**config.mk**
```make
export PLATFORM = asap7
export DESIGN_NAME = multicycle_ctrl_flat
export DESIGN_NICKNAME = d
export VERILOG_FILES = /design/src/rtl/multicycle_ctrl_if.sv /design/src/rtl/multicycle_ctrl.sv /design/src/flat_wrapper.sv
export SDC_FILE = /design/constraint.sdc
export NUM_CORES = 1
export LEC_CHECK = 0
export BUFFER_PORTS_ARGS = -buffer_cell BUFx4_ASAP7_75t_R
export CAP_MARGIN = 15
export CORE_UTILIZATION = 45
export CORNER = WC
export DETAILED_ROUTE_END_ITERATION = 16
export GPL_ROUTABILITY_DRIVEN = 0
export PLACE_DENSITY = 0.69
export SLEW_MARGIN = 20
export SYNTH_ARGS = -nofsm -noshare
export SYNTH_HDL_FRONTEND = slang
export SYNTH_SLANG_ARGS = --single-unit
```
**constraint.sdc**
```tcl
# times in ps, capacitances in fF
create_clock -name clk -period 630 [get_ports clk]
set_input_delay 94.5 -clock clk [delete_from_list [all_inputs] [get_ports clk]]
set_output_delay 94.5 -clock clk [all_outputs]
set_load 3 [all_outputs]
```
**src/rtl/multicycle_ctrl_if.sv**
```systemverilog
// Control/status bundle between the multicycle controller and its datapath/memory.
// The master side is the controller; the slave side is the datapath that supplies op/funct and mem_ack.
interface multicycle_ctrl_if;
    logic [5:0]  op;
    logic [5:0]  funct;
    logic        mem_ack;
    logic        ir_wr;
    logic        pc_wr;
    logic [1:0]  pc_src;
    logic        reg_wr;
    logic [1:0]  wb_sel;
    logic [1:0]  alu_op;
    logic        mem_req;
    logic        mem_we;
    logic        illegal;
    logic [31:0] retired;
    logic [3:0]  state;

    modport master (
        input  op, funct, mem_ack,
        output ir_wr, pc_wr, pc_src, reg_wr, wb_sel, alu_op,
               mem_req, mem_we, illegal, retired, state
    );

    modport slave (
        output op, funct, mem_ack,
        input  ir_wr, pc_wr, pc_src, reg_wr, wb_sel, alu_op,
               mem_req, mem_we, illegal, retired, state
    );
endinterface

```
**src/rtl/multicycle_ctrl.sv**
```systemverilog
// Multicycle MIPS-subset control FSM: sequences fetch/decode/execute/memory/write-back
// and counts retired instructions.
module multicycle_ctrl (
    input  logic              clk,
    input  logic              rst,
    multicycle_ctrl_if.master bus
);
    typedef enum logic [3:0] {
        FETCH    = 4'd0,
        DECODE   = 4'd1,
        EXEC_R   = 4'd2,
        EXEC_I   = 4'd3,
        MEM_ADDR = 4'd4,
        MEM_RD   = 4'd5,
        MEM_WR   = 4'd6,
        WB       = 4'd7,
        BRANCH   = 4'd8,
        JUMP     = 4'd9,
        JR       = 4'd10,
        ILLEGAL  = 4'd11
    } state_t;

    localparam logic [5:0] OP_RTYPE = 6'b000000;
    localparam logic [5:0] OP_ADDI  = 6'b001000;
    localparam logic [5:0] OP_ORI   = 6'b001101;
    localparam logic [5:0] OP_LW    = 6'b100011;
    localparam logic [5:0] OP_SW    = 6'b101011;
    localparam logic [5:0] OP_BEQ   = 6'b000100;
    localparam logic [5:0] OP_J     = 6'b000010;
    localparam logic [5:0] FN_JR    = 6'b001000;

    state_t      state_reg;
    logic [31:0] retired_reg;

    logic        ir_wr_c;
    logic        pc_wr_c;
    logic [1:0]  pc_src_c;
    logic        reg_wr_c;
    logic [1:0]  wb_sel_c;
    logic [1:0]  alu_op_c;
    logic        mem_req_c;
    logic        mem_we_c;
    logic        illegal_c;
    logic        xfer_done;
    state_t      decode_next;

    // mem_req_c is already zero outside memory states, so stray acks are ignored
    assign xfer_done = mem_req_c & bus.mem_ack;

    always_comb begin
        decode_next = ILLEGAL;
        case (bus.op)
            OP_RTYPE: begin
                case (bus.funct)
                    FN_JR:     decode_next = JR;
                    6'b100000,
                    6'b100010,
                    6'b100100,
                    6'b100101,
                    6'b101010: decode_next = EXEC_R;
                    default:   decode_next = ILLEGAL;
                endcase
            end
            OP_ADDI, OP_ORI: decode_next = EXEC_I;
            OP_LW, OP_SW:    decode_next = MEM_ADDR;
            OP_BEQ:          decode_next = BRANCH;
            OP_J:            decode_next = JUMP;
            default:         decode_next = ILLEGAL;
        endcase
    end

    always_ff @(posedge clk or posedge rst) begin
        if (rst) begin
            state_reg   <= FETCH;
            retired_reg <= 32'd0;
        end else begin
            if (pc_wr_c && state_reg != ILLEGAL)
                retired_reg <= retired_reg + 32'd1;
            case (state_reg)
                FETCH:    state_reg <= xfer_done ? DECODE : FETCH;
                DECODE:   state_reg <= decode_next;
                EXEC_R:   state_reg <= WB;
                EXEC_I:   state_reg <= WB;
                MEM_ADDR: state_reg <= (bus.op == OP_SW) ? MEM_WR : MEM_RD;
                MEM_RD:   state_reg <= xfer_done ? WB : MEM_RD;
                MEM_WR:   state_reg <= xfer_done ? FETCH : MEM_WR;
                WB:       state_reg <= FETCH;
                BRANCH:   state_reg <= FETCH;
                JUMP:     state_reg <= FETCH;
                JR:       state_reg <= FETCH;
                ILLEGAL:  state_reg <= FETCH;
                default:  state_reg <= FETCH;
            endcase
        end
    end

    // Outputs decode from the state register; reset masks them immediately,
    // including an in-flight memory request.
    always_comb begin
        ir_wr_c   = 1'b0;
        pc_wr_c   = 1'b0;
        pc_src_c  = 2'b00;
        reg_wr_c  = 1'b0;
        wb_sel_c  = 2'b00;
        alu_op_c  = 2'b00;
        mem_req_c = 1'b0;
        mem_we_c  = 1'b0;
        illegal_c = 1'b0;
        if (!rst) begin
            case (state_reg)
                FETCH: begin
                    mem_req_c = 1'b1;
                    ir_wr_c   = bus.mem_ack;
                end
                EXEC_R: alu_op_c = 2'b10;
                EXEC_I: alu_op_c = (bus.op == OP_ORI) ? 2'b11 : 2'b00;
                MEM_RD: mem_req_c = 1'b1;
                MEM_WR: begin
                    mem_req_c = 1'b1;
                    mem_we_c  = 1'b1;
                    pc_wr_c   = bus.mem_ack;
                end
                WB: begin
                    reg_wr_c = 1'b1;
                    pc_wr_c  = 1'b1;
                    if (bus.op == OP_RTYPE)
                        wb_sel_c = 2'b00;
                    else if (bus.op == OP_LW)
                        wb_sel_c = 2'b10;
                    else
                        wb_sel_c = 2'b01;
                end
                BRANCH: begin
                    alu_op_c = 2'b01;
                    pc_wr_c  = 1'b1;
                    pc_src_c = 2'b01;
                end
                JUMP: begin
                    pc_wr_c  = 1'b1;
                    pc_src_c = 2'b10;
                end
                JR: begin
                    pc_wr_c  = 1'b1;
                    pc_src_c = 2'b11;
                end
                ILLEGAL: begin
                    illegal_c = 1'b1;
                    pc_wr_c   = 1'b1;
                end
                default: begin
                    pc_wr_c = 1'b0;
                end
            endcase
        end
    end

    assign bus.ir_wr   = ir_wr_c;
    assign bus.pc_wr   = pc_wr_c;
    assign bus.pc_src  = pc_src_c;
    assign bus.reg_wr  = reg_wr_c;
    assign bus.wb_sel  = wb_sel_c;
    assign bus.alu_op  = alu_op_c;
    assign bus.mem_req = mem_req_c;
    assign bus.mem_we  = mem_we_c;
    assign bus.illegal = illegal_c;
    assign bus.retired = retired_reg;
    assign bus.state   = state_reg;
endmodule

```
**src/flat_wrapper.sv**
```systemverilog
// flat-port wrapper written by rule: the top's interface ports become plain ports
module multicycle_ctrl_flat 
  (clk, rst, bus_op, bus_funct, bus_mem_ack, bus_ir_wr, bus_pc_wr, bus_pc_src, bus_reg_wr, bus_wb_sel, bus_alu_op, bus_mem_req, bus_mem_we, bus_illegal, bus_retired, bus_state);
  multicycle_ctrl_if bus_i ();
  input  logic clk;
  input  logic rst;
  input wire logic [$bits(bus_i.op)-1:0] bus_op;
  input wire logic [$bits(bus_i.funct)-1:0] bus_funct;
  input wire logic [$bits(bus_i.mem_ack)-1:0] bus_mem_ack;
  output wire logic [$bits(bus_i.ir_wr)-1:0] bus_ir_wr;
  output wire logic [$bits(bus_i.pc_wr)-1:0] bus_pc_wr;
  output wire logic [$bits(bus_i.pc_src)-1:0] bus_pc_src;
  output wire logic [$bits(bus_i.reg_wr)-1:0] bus_reg_wr;
  output wire logic [$bits(bus_i.wb_sel)-1:0] bus_wb_sel;
  output wire logic [$bits(bus_i.alu_op)-1:0] bus_alu_op;
  output wire logic [$bits(bus_i.mem_req)-1:0] bus_mem_req;
  output wire logic [$bits(bus_i.mem_we)-1:0] bus_mem_we;
  output wire logic [$bits(bus_i.illegal)-1:0] bus_illegal;
  output wire logic [$bits(bus_i.retired)-1:0] bus_retired;
  output wire logic [$bits(bus_i.state)-1:0] bus_state;
  assign bus_i.op = bus_op;
  assign bus_i.funct = bus_funct;
  assign bus_i.mem_ack = bus_mem_ack;
  assign bus_ir_wr = bus_i.ir_wr;
  assign bus_pc_wr = bus_i.pc_wr;
  assign bus_pc_src = bus_i.pc_src;
  assign bus_reg_wr = bus_i.reg_wr;
  assign bus_wb_sel = bus_i.wb_sel;
  assign bus_alu_op = bus_i.alu_op;
  assign bus_mem_req = bus_i.mem_req;
  assign bus_mem_we = bus_i.mem_we;
  assign bus_illegal = bus_i.illegal;
  assign bus_retired = bus_i.retired;
  assign bus_state = bus_i.state;
  multicycle_ctrl u_core (.clk(clk), .rst(rst), .bus(bus_i));
endmodule
```
; ---- After elaboration in Yosys (flattened, before gate mapping)
; Index checks and enable logic that the tools add are counted.
; Widths: inputs -> output; s select.
[word_totals]
romBits = 0
register_bits = 36
out_inout_bits = 48
latch_bits = 0
memories = 0
input_bits = 15
ramBits = 0
[classes]
reduce_logical = 9
n_lt_le_gt_ge = 0
div = 0
n_eq_ne = 24
add_sub_neg = 1
muxes = 28
n_mul = 0
shifts = 0
bitwise = 1
[op_table]
columns = operator, n
row1 = $eq 6x6->1 const B, 7
row2 = $add 32x1->32 const B, 1
row3 = $pmux 4 s6, 1
row4 = $pmux 4 s5, 1
row5 = $eq 6x4->1 const B, 3
row6 = $mux 2, 9
row7 = $eq 4x3->1 const B, 4
row8 = $eq 4x4->1 const B, 4
row9 = $mux 1, 12
row10 = $pmux 2 s3, 2
row11 = $reduce_or 5->1, 2
row12 = $eq 4x2->1 const B, 2
row13 = $pmux 4 s2, 1
row14 = $eq 6x2->1 const B, 1
row15 = $eq 6x3->1 const B, 1
row16 = $logic_not 6->1, 1
row17 = $reduce_or 2->1, 3
row18 = $eq 4x1->1 const B, 1
row19 = $logic_not 4->1, 1
row20 = $ne 4x4->1 const B, 1
row21 = $mux 3, 1
row22 = $reduce_or 3->1, 1
row23 = $pmux 1 s2, 1
row24 = $and 1x1->1, 1
row25 = $logic_and 1x1->1, 1

; ---- Longest topological paths before layout
; Gate-level depths: netlist (run 1).
[logic_depth]
depth_word = 7
ltp_mapped = 7
depth_no_buf = 5

; ---- Least setup slack after synthesis (run 1)
; Ideal clock, no wire load.
[synth_path]
path_kind = input -> output
from = in rst
to = out bus_wb_sel[0]
path_buffers = 3
path_stages = 6
required_ps = 535.5
t_arrival_ps = 429.3
path_slack_ps = 106.2
cell_sequence = INVx1 > BUFx2 > AND3x1 > BUFx2 > OA211x2 > BUFx2
[synth_between]
elab_chain_len = 1
[synth_rtl]
columns = element, line
row1 = "start, declared", flat_wrapper.sv:6  ; input logic rst;
row2 = $mux 2, multicycle_ctrl.sv:109  ; if (!rst) begin
row3 = "end, declared", flat_wrapper.sv:14  ; output wire logic [$bits(bus_i.wb_sel)-1:0] bus_wb_sel;
; No other way between the ends.

; ---- Final worst setup path (run 1)
[layout_path]
from = reg u_core.retired_reg[4] (netlist: u_core.bus.retired[4])
to = reg u_core.retired_reg[21] (netlist: u_core.bus.retired[21])
[layout_between]
elab_chain_len = 1
[layout_rtl]
columns = element, line
row1 = "start, declared", multicycle_ctrl.sv:33  ; logic [31:0] retired_reg;
row2 = "start signal, assigned", multicycle_ctrl.sv:78  ; retired_reg <= retired_reg + 32'd1;
row3 = $add 32x1->32, multicycle_ctrl.sv:78
; No other way between the ends.
; A chain may end at the register's enable or synchronous reset.

==> results.toml, run 1 <==
[synthesis]
synth_commonest_cells = "INVx1 (51), DFFASRHQNx1 (36), XNOR2x2 (24)"
ys_seq_area_share_pct = 38.5
syn_inst = 260
ys_seq_elements = 36
yosys-top-cells-area = "DFFASRHQNx1 (39%), XNOR2x2 (11%), INVx1 (6.3%)"
yosysWarnings = 1
synth_most_common_cell = "INVx1"
synth_top_area_cell = "DFFASRHQNx1"
synth.distinct_cells = 32
synthArstFlopShare_pct = 100
ys.flop_type = "DFFASRHQNx1"
syn_avg_cell_area_um2 = 0.136
syn_area_um2 = 35.4
synth.top_cell.area_share_pct = 38.5

[clock_network]
cts-resized-gates = 0
clk_pin_slew_ps = 54
cts_tree = "done"
insertion_delay_ps = 78
numCtsBuffers = 5
cts_setup_buffers = 0
cts.sinks = 36
cts-root-buf = "BUFx2"
ctsHoldBuffers = 0
htreeDepth = 2
cts_buffer_depth = 2

[detailed_routing]
wl_m4_um = 61
wl_per_cell_um = 1.61
avgViaCountPerCell = 6.44
drc = 0
drtIter0Drc = 60
vias = 2694
ant_nets = 0
drt_first_pass_iters = 3
routed_wl_um = 672
m2Wirelength_um = 253
wl_m3_um = 325

[timing]
final-hold-violation-count = 0
period_needed_ps = 545
skew_ps = 8.48
post-route-period-util_pct = 86.5
rsz0062_at_grt = "false"
relSlewSlack_pct = 32.0
worst_pin_slew_ps = 218
setup-tns-final_ps = 0
drv_slew = 0
setup_viol = 0
fmax_mhz = 1840

[power]
power.internal_mw = 0.120
p_leak_nw = 555
p_sw_mw = 0.0759
power.share.clock_pct = 19.3
seqPwrFrac_pct = 29.7
pwr_density_cell_mw_per_mm2 = 4330
peakVddDrop_uv = 1400
pwr-share-comb_pct = 51.0
p_total_mw = 0.196
swShare_pct = 38.7

[critical_path]
path_class = "reg -> reg"
crit_required_ps = 681
crit_path_end_kind = "register"
crit_arrival_ps = 596
cp-start-kind = "register"
worstPathMaxFanout = 11
r2r_slack_ps = 85

[min_path]
hold_class = "in -> async"

[place]
io_buffers = 62
hpwl_um = 527

[layout]
antenna_cells = 0
largest_register_ffs = 32
fin_nets = 368
drive_gt1_share_pct = 37.6
nFillCells = 417
area_delta_synth_final_pct = 27.7

[global_routing]
grt_pass1_wl_um = 1160
grt_max_degree = 34
gr-total-overflow = 0
grt_pass1_vias = 2548
grt_usage_pct = 7.30

[die]
ios = 63
start_util_pct = 46.6
dieHeight_um = 10.9
rows = 32
die-width_um = 10.9
core_um2 = 76.0
die_area_um2 = 118

[job]
cap_violations = 0

[status]
status = "completed"
layout by cell type (no fill, tap or decap), drive strengths merged:
| cell type | instances |
|---|---|
| AND2 | 5 |
| AND3 | 8 |
| AND4 | 12 |
| AND5 | 2 |
| AO21 | 5 |
| AO22 | 1 |
| AO221 | 3 |
| AO32 | 1 |
| AOI21 | 2 |
| AOI211 | 1 |
| AOI22 | 3 |
| BUF | 76 |
| DFFASRHQN | 36 |
| INV | 51 |
| MAJ | 1 |
| NAND2 | 4 |
| NAND3 | 1 |
| NOR2 | 6 |
| NOR3 | 2 |
| OA21 | 6 |
| OA211 | 6 |
| OAI21 | 2 |
| OR2 | 4 |
| OR3 | 16 |
| OR4 | 20 |
| OR5 | 12 |
| TIEHI | 36 |
| XNOR2 | 32 |
final cells by class:
cell class	instances	area, µm²	share of cell area, %
flip-flops and latches	36	13.6	30.2
well taps	64	1.87	4.13
multi-input cells	155	18.2	40.2
inverters	51	2.25	4.96
tie cells	36	1.57	3.48
clock buffers	8	0.948	2.09
repair buffers	68	6.78	15.0
path summary, 6_finish.rpt:
check | endpoint | startpoint | depth (start not counted)
hold reg to reg | u_core.bus.retired[20] | u_core.bus.retired[20] | 1
hold / removal | u_core.bus.retired[26] | rst | 2
min in group clk | u_core.bus.state[1] | bus_op[3] | 3
max in group asynchronous | u_core.bus.retired[12] | rst | 3
setup reg to reg | u_core.bus.retired[21] | u_core.bus.retired[4] | 5
setup / recovery | u_core.bus.retired[21] | u_core.bus.retired[4] | 5
worst max-delay path: stages, from the launching register on:
cell         delay (ps)
DFFASRHQNx1         131
OR5x2               110
OR5x1               120
OR3x1                65
OR3x1                49
XNOR2x2              45
metal layers:
metal | track usage [%] | share of wire [%]
M7 | 0 | 0
M6 | 0 | 0
M5 | 3.13 | 4.6
M4 | 2.81 | 9.1
M3 | 14.0 | 48
M2 | 16.0 | 38
power by group through the flow:
stage	clock network (mW)	logic, mW	registers (mW)
after floorplan	0	0.0760	0.0593
final	0.0378	0.0999	0.0583
after detailed placement	0	0.0999	0.0597
after global routing	0.0401	0.105	0.0591
after CTS	0.0385	0.100	0.0583
after global placement	0	0.0998	0.0594
kinds of logic after synthesis:
| group | share of synthesized area (%) |
|---|---|
| and+or+nand+nor | 26.2 |
| buffers and inverters | 10.0 |
| DFF | 38.5 |
| xor gates and xnor gates | 14.8 |
| AOI/OAI and AO/OA | 9.92 |
| adders and majority gates | 0.371 |
| other | 0.124 |
per-stage QoR:
step	setup slack, ps	std cells	cell area [µm²]	util [%]	hold slack (ps)
final	85.3	418	45.2	59.5	37.8
after global routing	75.5	418	45.2	59.5	33.0
after CTS	90.7	418	45.2	59.5	36.7
after detailed placement	96.7	410	44.3	58.2	97.0
after global placement	102	410	44.3	58.2	93.5
after floorplan	106	295	36.9	-	87.7
No activity file was read; power rests on OpenSTA's default activity.
==> run 2, diff against run 1 <==
--- a/config.mk
+++ b/config.mk
@@ -7,6 +7,7 @@
 export LEC_CHECK = 0
 export BUFFER_PORTS_ARGS = -buffer_cell BUFx4_ASAP7_75t_R
 export CAP_MARGIN = 15
+export CORE_ASPECT_RATIO = 1.5
 export CORE_UTILIZATION = 45
 export CORNER = WC
 export DETAILED_ROUTE_END_ITERATION = 16
==> constraint.sdc (replaced) <==
# times in ps, capacitances in fF
create_clock -name clk -period 670 [get_ports clk]
set_input_delay 100.5 -clock clk [delete_from_list [all_inputs] [get_ports clk]]
set_output_delay 100.5 -clock clk [all_outputs]
set_load 3 [all_outputs]
==> results.toml, run 2 (synthesis results as in run 1) <==
[clock_network]
ctsHoldBuffers = 0
cts-resized-gates = 0
clk_pin_slew_ps = 48
cts.sinks = 36
cts-root-buf = "BUFx2"
cts_tree = "done"
cts_setup_buffers = 0
numCtsBuffers = 5
cts_buffer_depth = 2
insertion_delay_ps = 77
htreeDepth = 2

[die]
ios = 63
rows = 39
start_util_pct = 46.8
core_um2 = 75.6
die-width_um = 9.24
dieHeight_um = 12.9
die_area_um2 = 119

[power]
peakVddDrop_uv = 1280
pwr_density_cell_mw_per_mm2 = 3720
p_leak_nw = 547

[layout]
fin_area_um2 = 45.3
nFillCells = 447
area_delta_synth_final_pct = 27.8
seqCellArea_um2 = 13.6
fin_nets = 368
final_common_cell = "BUFx4"
drive_gt1_share_pct = 37.0
layout_common_cells = "BUFx4 (62), INVx1 (50), DFFASRHQNx1 (36), TIEHIx1 (36), XNOR2x2 (24)"
antenna_cells = 0
largest_register_ffs = 32
final_cells = 429
multi_input_area_um2 = 18.2
final_util_pct = 59.8

[critical_path]
cp-startpoint = "u_core.bus.state[1]"
crit_required_ps = 570
worstPathMaxFanout = 12
cp-start-kind = "register"
path_class = "reg -> out"
crit_path_end_kind = "primary output"
r2r-start = "u_core.bus.retired[4]"
crit_arrival_ps = 485

[timing]
skew_ps = 7.88
relSlewSlack_pct = 34.3
period_needed_ps = 585
final-hold-violation-count = 0
setup-tns-final_ps = 0
drv_slew = 0
worst_pin_slew_ps = 210
rsz0062_at_grt = "false"
setup_viol = 0
finalWorstSetupSlack_ps = 84.8
post-route-period-util_pct = 87.3
fmax_mhz = 1710

[global_routing]
gr-total-overflow = 0
grt_pass1_vias = 2580
grt_pass1_wl_um = 1150
grt_max_degree = 38
grt_usage_pct = 7.40

[place]
placedCellCount = 422
io_buffers = 62
dpl_cell_area_um2 = 44.5
hpwl_um = 544
pre_cts_slack_ps = 136

[detailed_routing]
routed_wl_um = 687
avgViaCountPerCell = 6.07
m2Wirelength_um = 219
vias = 2605
drc = 0
wl_m3_um = 382
wl_m4_um = 59
drt_first_pass_iters = 2
drtIter0Drc = 68
wl_per_cell_um = 1.60
ant_nets = 0

[min_path]
hold_class = "in -> async"

[job]
cap_violations = 0

[status]
status = "completed"
[run 2: changes by cell type in the layout (fill, tap and decap cells not counted)]
cell	delta
BUFx10	-1
BUFx2	-1
BUFx3	-1
BUFx6f	+1
BUFx8	-1
[run 2: path summary, 6_finish.rpt]
kind | endpoint | slack [ps] | depth (start not counted)
setup reg to reg | u_core.bus.retired[21] | 125 | 5
hold / removal | u_core.bus.state[2] | 41 | 2
min in group clk | u_core.bus.state[1] | 96 | 3
hold reg to reg | u_core.bus.retired[13] | 99 | 1
setup / recovery | bus_wb_sel[1] | 85 | 5
max in group asynchronous | u_core.bus.retired[2] | 470 | 4
[run 2: per-layer routing]
metal	part of all wire, %	GRT usage, %	up-vias
M1	-	-	1031
M2	32	13.2	1423
M3	56	16.8	121
M4	8.6	3.03	30
M5	3.9	2.86	0
M6	0	0	0
M7	0	0	-
[run 2: power breakdown]
part,total (mW),internal [mW],leakage [nW],switching (mW)
logic,0.0891,0.0444,458,0.0442
registers,0.0587,0.0478,84.8,0.0108
clock network,0.0205,0.00601,4.71,0.0145
[run 2: final cells by class]
class,count,area share (%)
Clock buffer,5,0.805
Tap cell,78,5.03
Tie cell,36,3.48
Sequential cell,36,30.2
Timing Repair Buffer,68,15.4
Inverter,51,4.96
Multi-Input combinational cell,155,40.2
[run 2: through the flow]
step                      hold slack, ps  total power [mW]
after floorplan                     87.7             0.127
after CTS                           37.6             0.169
final                               40.6             0.168
after detailed placement            99.2             0.149
after global routing                33.4             0.176
after global placement              97.8             0.149
[run 2: critical path, stage by stage, from the launching register on]
cell	delay, ps
DFFASRHQNx1	151
INVx1	62
AND2x2	56
AND3x1	48
AND4x1	48
BUFx4	40
==> run 3, diff against run 2 <==
--- a/config.mk
+++ b/config.mk
@@ -5,6 +5,8 @@
 export SDC_FILE = /design/constraint.sdc
 export NUM_CORES = 1
 export LEC_CHECK = 0
+export ABC_AREA = 1
+export ABC_CLOCK_PERIOD_IN_PS = 670
 export BUFFER_PORTS_ARGS = -buffer_cell BUFx4_ASAP7_75t_R
 export CAP_MARGIN = 15
 export CORE_ASPECT_RATIO = 1.5
@@ -12,7 +14,7 @@
 export CORNER = WC
 export DETAILED_ROUTE_END_ITERATION = 16
 export GPL_ROUTABILITY_DRIVEN = 0
-export PLACE_DENSITY = 0.69
+export PLACE_DENSITY_LB_ADDON = 0.1
 export SLEW_MARGIN = 20
 export SYNTH_ARGS = -nofsm -noshare
 export SYNTH_HDL_FRONTEND = slang
==> results.toml, run 3 <==
[status]
status = "completed"

[die]
die-width_um = 9.46
start_util_pct = 45.9
ios = 63
dieHeight_um = 13.2
die_area_um2 = 125
rows = 41
core_um2 = 81.9

[layout]
largest_register_ffs = 32
drive_gt1_share_pct = 34.8
nFillCells = 504
fin_nets = 402
layout_common_cells = "BUFx4 (67), INVx1 (52), NOR2x1 (37)"
area_delta_synth_final_pct = 28.2
antenna_cells = 0
final_common_cell = "BUFx4"
final_cells = 470

[global_routing]
gr-total-overflow = 0
grt_pass1_vias = 2630
grt_pass1_wl_um = 1170
grt_max_degree = 44
grt_usage_pct = 7.32

[detailed_routing]
drt_first_pass_iters = 3
drtIter0Drc = 25
ant_nets = 0
routed_wl_um = 692
avgViaCountPerCell = 5.45
drc = 0
vias = 2562
wl_per_cell_um = 1.47

[clock_network]
cts_tree = "done"
numCtsBuffers = 5
htreeDepth = 2
insertion_delay_ps = 80
cts-root-buf = "BUFx4"
cts_buffer_depth = 2
cts_setup_buffers = 0
cts.sinks = 36
clk_pin_slew_ps = 32
cts-resized-gates = 0
ctsHoldBuffers = 0

[critical_path]
crit_arrival_ps = 613
path_class = "reg -> reg"
r2r_end = "u_core.bus.retired[28]"
r2r_slack_ps = 108
r2r_cells = 9
crit_required_ps = 720
worstPathMaxFanout = 9
cp-start-kind = "register"
r2r-start = "u_core.bus.state[0]"
crit_path_end_kind = "register"

[synthesis]
ys_seq_elements = 36
synth_commonest_cells = "INVx1 (52), NOR2x1 (37), DFFASRHQNx1 (36)"
synth.distinct_cells = 34
syn_area_um2 = 37.6
synth.top_cell.area_share_pct = 36.3
synthArstFlopShare_pct = 100
ys_seq_area_share_pct = 36.3
syn_avg_cell_area_um2 = 0.130
synth_top_area_cell = "DFFASRHQNx1"
synth_most_common_cell = "INVx1"
yosysWarnings = 1
ys.flop_type = "DFFASRHQNx1"
syn_inst = 288
yosys-top-cells-area = "DFFASRHQNx1 (36%), XOR2x2 (9.0%), NOR2x1 (8.6%)"

[timing]
setup_viol = 0
drv_slew = 0
rsz0062_at_grt = "false"
fmax_mhz = 1780
setup-tns-final_ps = 0
skew_ps = 4.84
period_needed_ps = 562
worst_pin_slew_ps = 197
final-hold-violation-count = 0
post-route-period-util_pct = 83.9
relSlewSlack_pct = 38.3

[min_path]
hold_class = "in -> async"

[job]
cap_violations = 0

[power]
p_leak_nw = 588
pwr_density_cell_mw_per_mm2 = 3990
peakVddDrop_uv = 1220

[place]
hpwl_um = 587
io_buffers = 62
placedCellCount = 462
## run 3: how the worst max path moves through the flow
stage | slack (ps) | end | depth (start not counted) | from
floorplan | 155 | u_core.bus.retired[28] | 10 | u_core.bus.state[2]
global placement | 115 | u_core.bus.retired[28] | 9 | u_core.bus.state[0]
detailed placement | 102 | u_core.bus.retired[28] | 9 | u_core.bus.state[0]
CTS | 102 | u_core.bus.retired[28] | 9 | u_core.bus.state[0]
global route | 79 | u_core.bus.retired[28] | 9 | u_core.bus.state[0]
finish | 108 | u_core.bus.retired[28] | 9 | u_core.bus.state[0]
## run 3: layout make-up
cell class | count | area, µm² | share of cell area [%]
Multi-Input combinational cell | 187 | 20.4 | 42.4
Tap cell | 82 | 2.39 | 4.96
Clock buffer | 7 | 0.787 | 1.63
Inverter | 59 | 2.96 | 6.14
Tie cell | 36 | 1.57 | 3.27
Timing Repair Buffer | 62 | 6.33 | 13.1
Sequential cell | 36 | 13.6 | 28.3
Clock inverter | 1 | 0.0729 | 0.151
## run 3: kinds of logic (layout without fill, tap and decap cells)
family                    count (synthesis)  count (layout)  synth area share (%)
and+or+nand+nor                         133             133                  35.0
xor gates and xnor gates                 24              24                  10.4
other                                     1              36                 0.116
AOI/OAI and AO/OA                        30              30                  8.96
DFF                                      36              36                  36.3
buffers and inverters                    64             129                  9.24
## run 3: worst max-delay path, cell delays in order (launching register included)
cell and delay, ps:
DFFASRHQNx1 154, NOR2x2 45, NAND2x1 35, OAI21x1 24
OAI21x1 96, INVx5 53, NAND2x2 30, NOR2x2 29
NAND2x1 28, XOR2x1 34
## run 3: stage by stage
stage | setup WS, ps | area [µm²] | power [mW] | hold slack, ps | utilization [%]
floorplan | 155 | 39.1 | 0.137 | 85.4 | -
global placement | 115 | 47.3 | 0.160 | 89.5 | 57.8
detailed placement | 102 | 47.3 | 0.161 | 90.1 | 57.8
CTS | 102 | 48.2 | 0.194 | 51.9 | 58.8
global route | 78.9 | 48.2 | 0.201 | 49.5 | 58.8
finish | 108 | 48.2 | 0.192 | 50.0 | 58.8
## run 3: routing by layer
layer	up-vias	wire [µm]	track usage [%]
M1	1047	-	-
M2	1365	216	12.5
M3	111	396	17.3
M4	39	50	2.56
M5	0	29	2.90
M6	0	0	0
M7	-	0	0
## run 3: where the power goes
part           switching (mW)  leakage [nW]  internal, mW
clock                  0.0165          14.5        0.0170
combinational          0.0504           485        0.0439
sequential             0.0129          88.4        0.0507
total                  0.0798           588         0.112
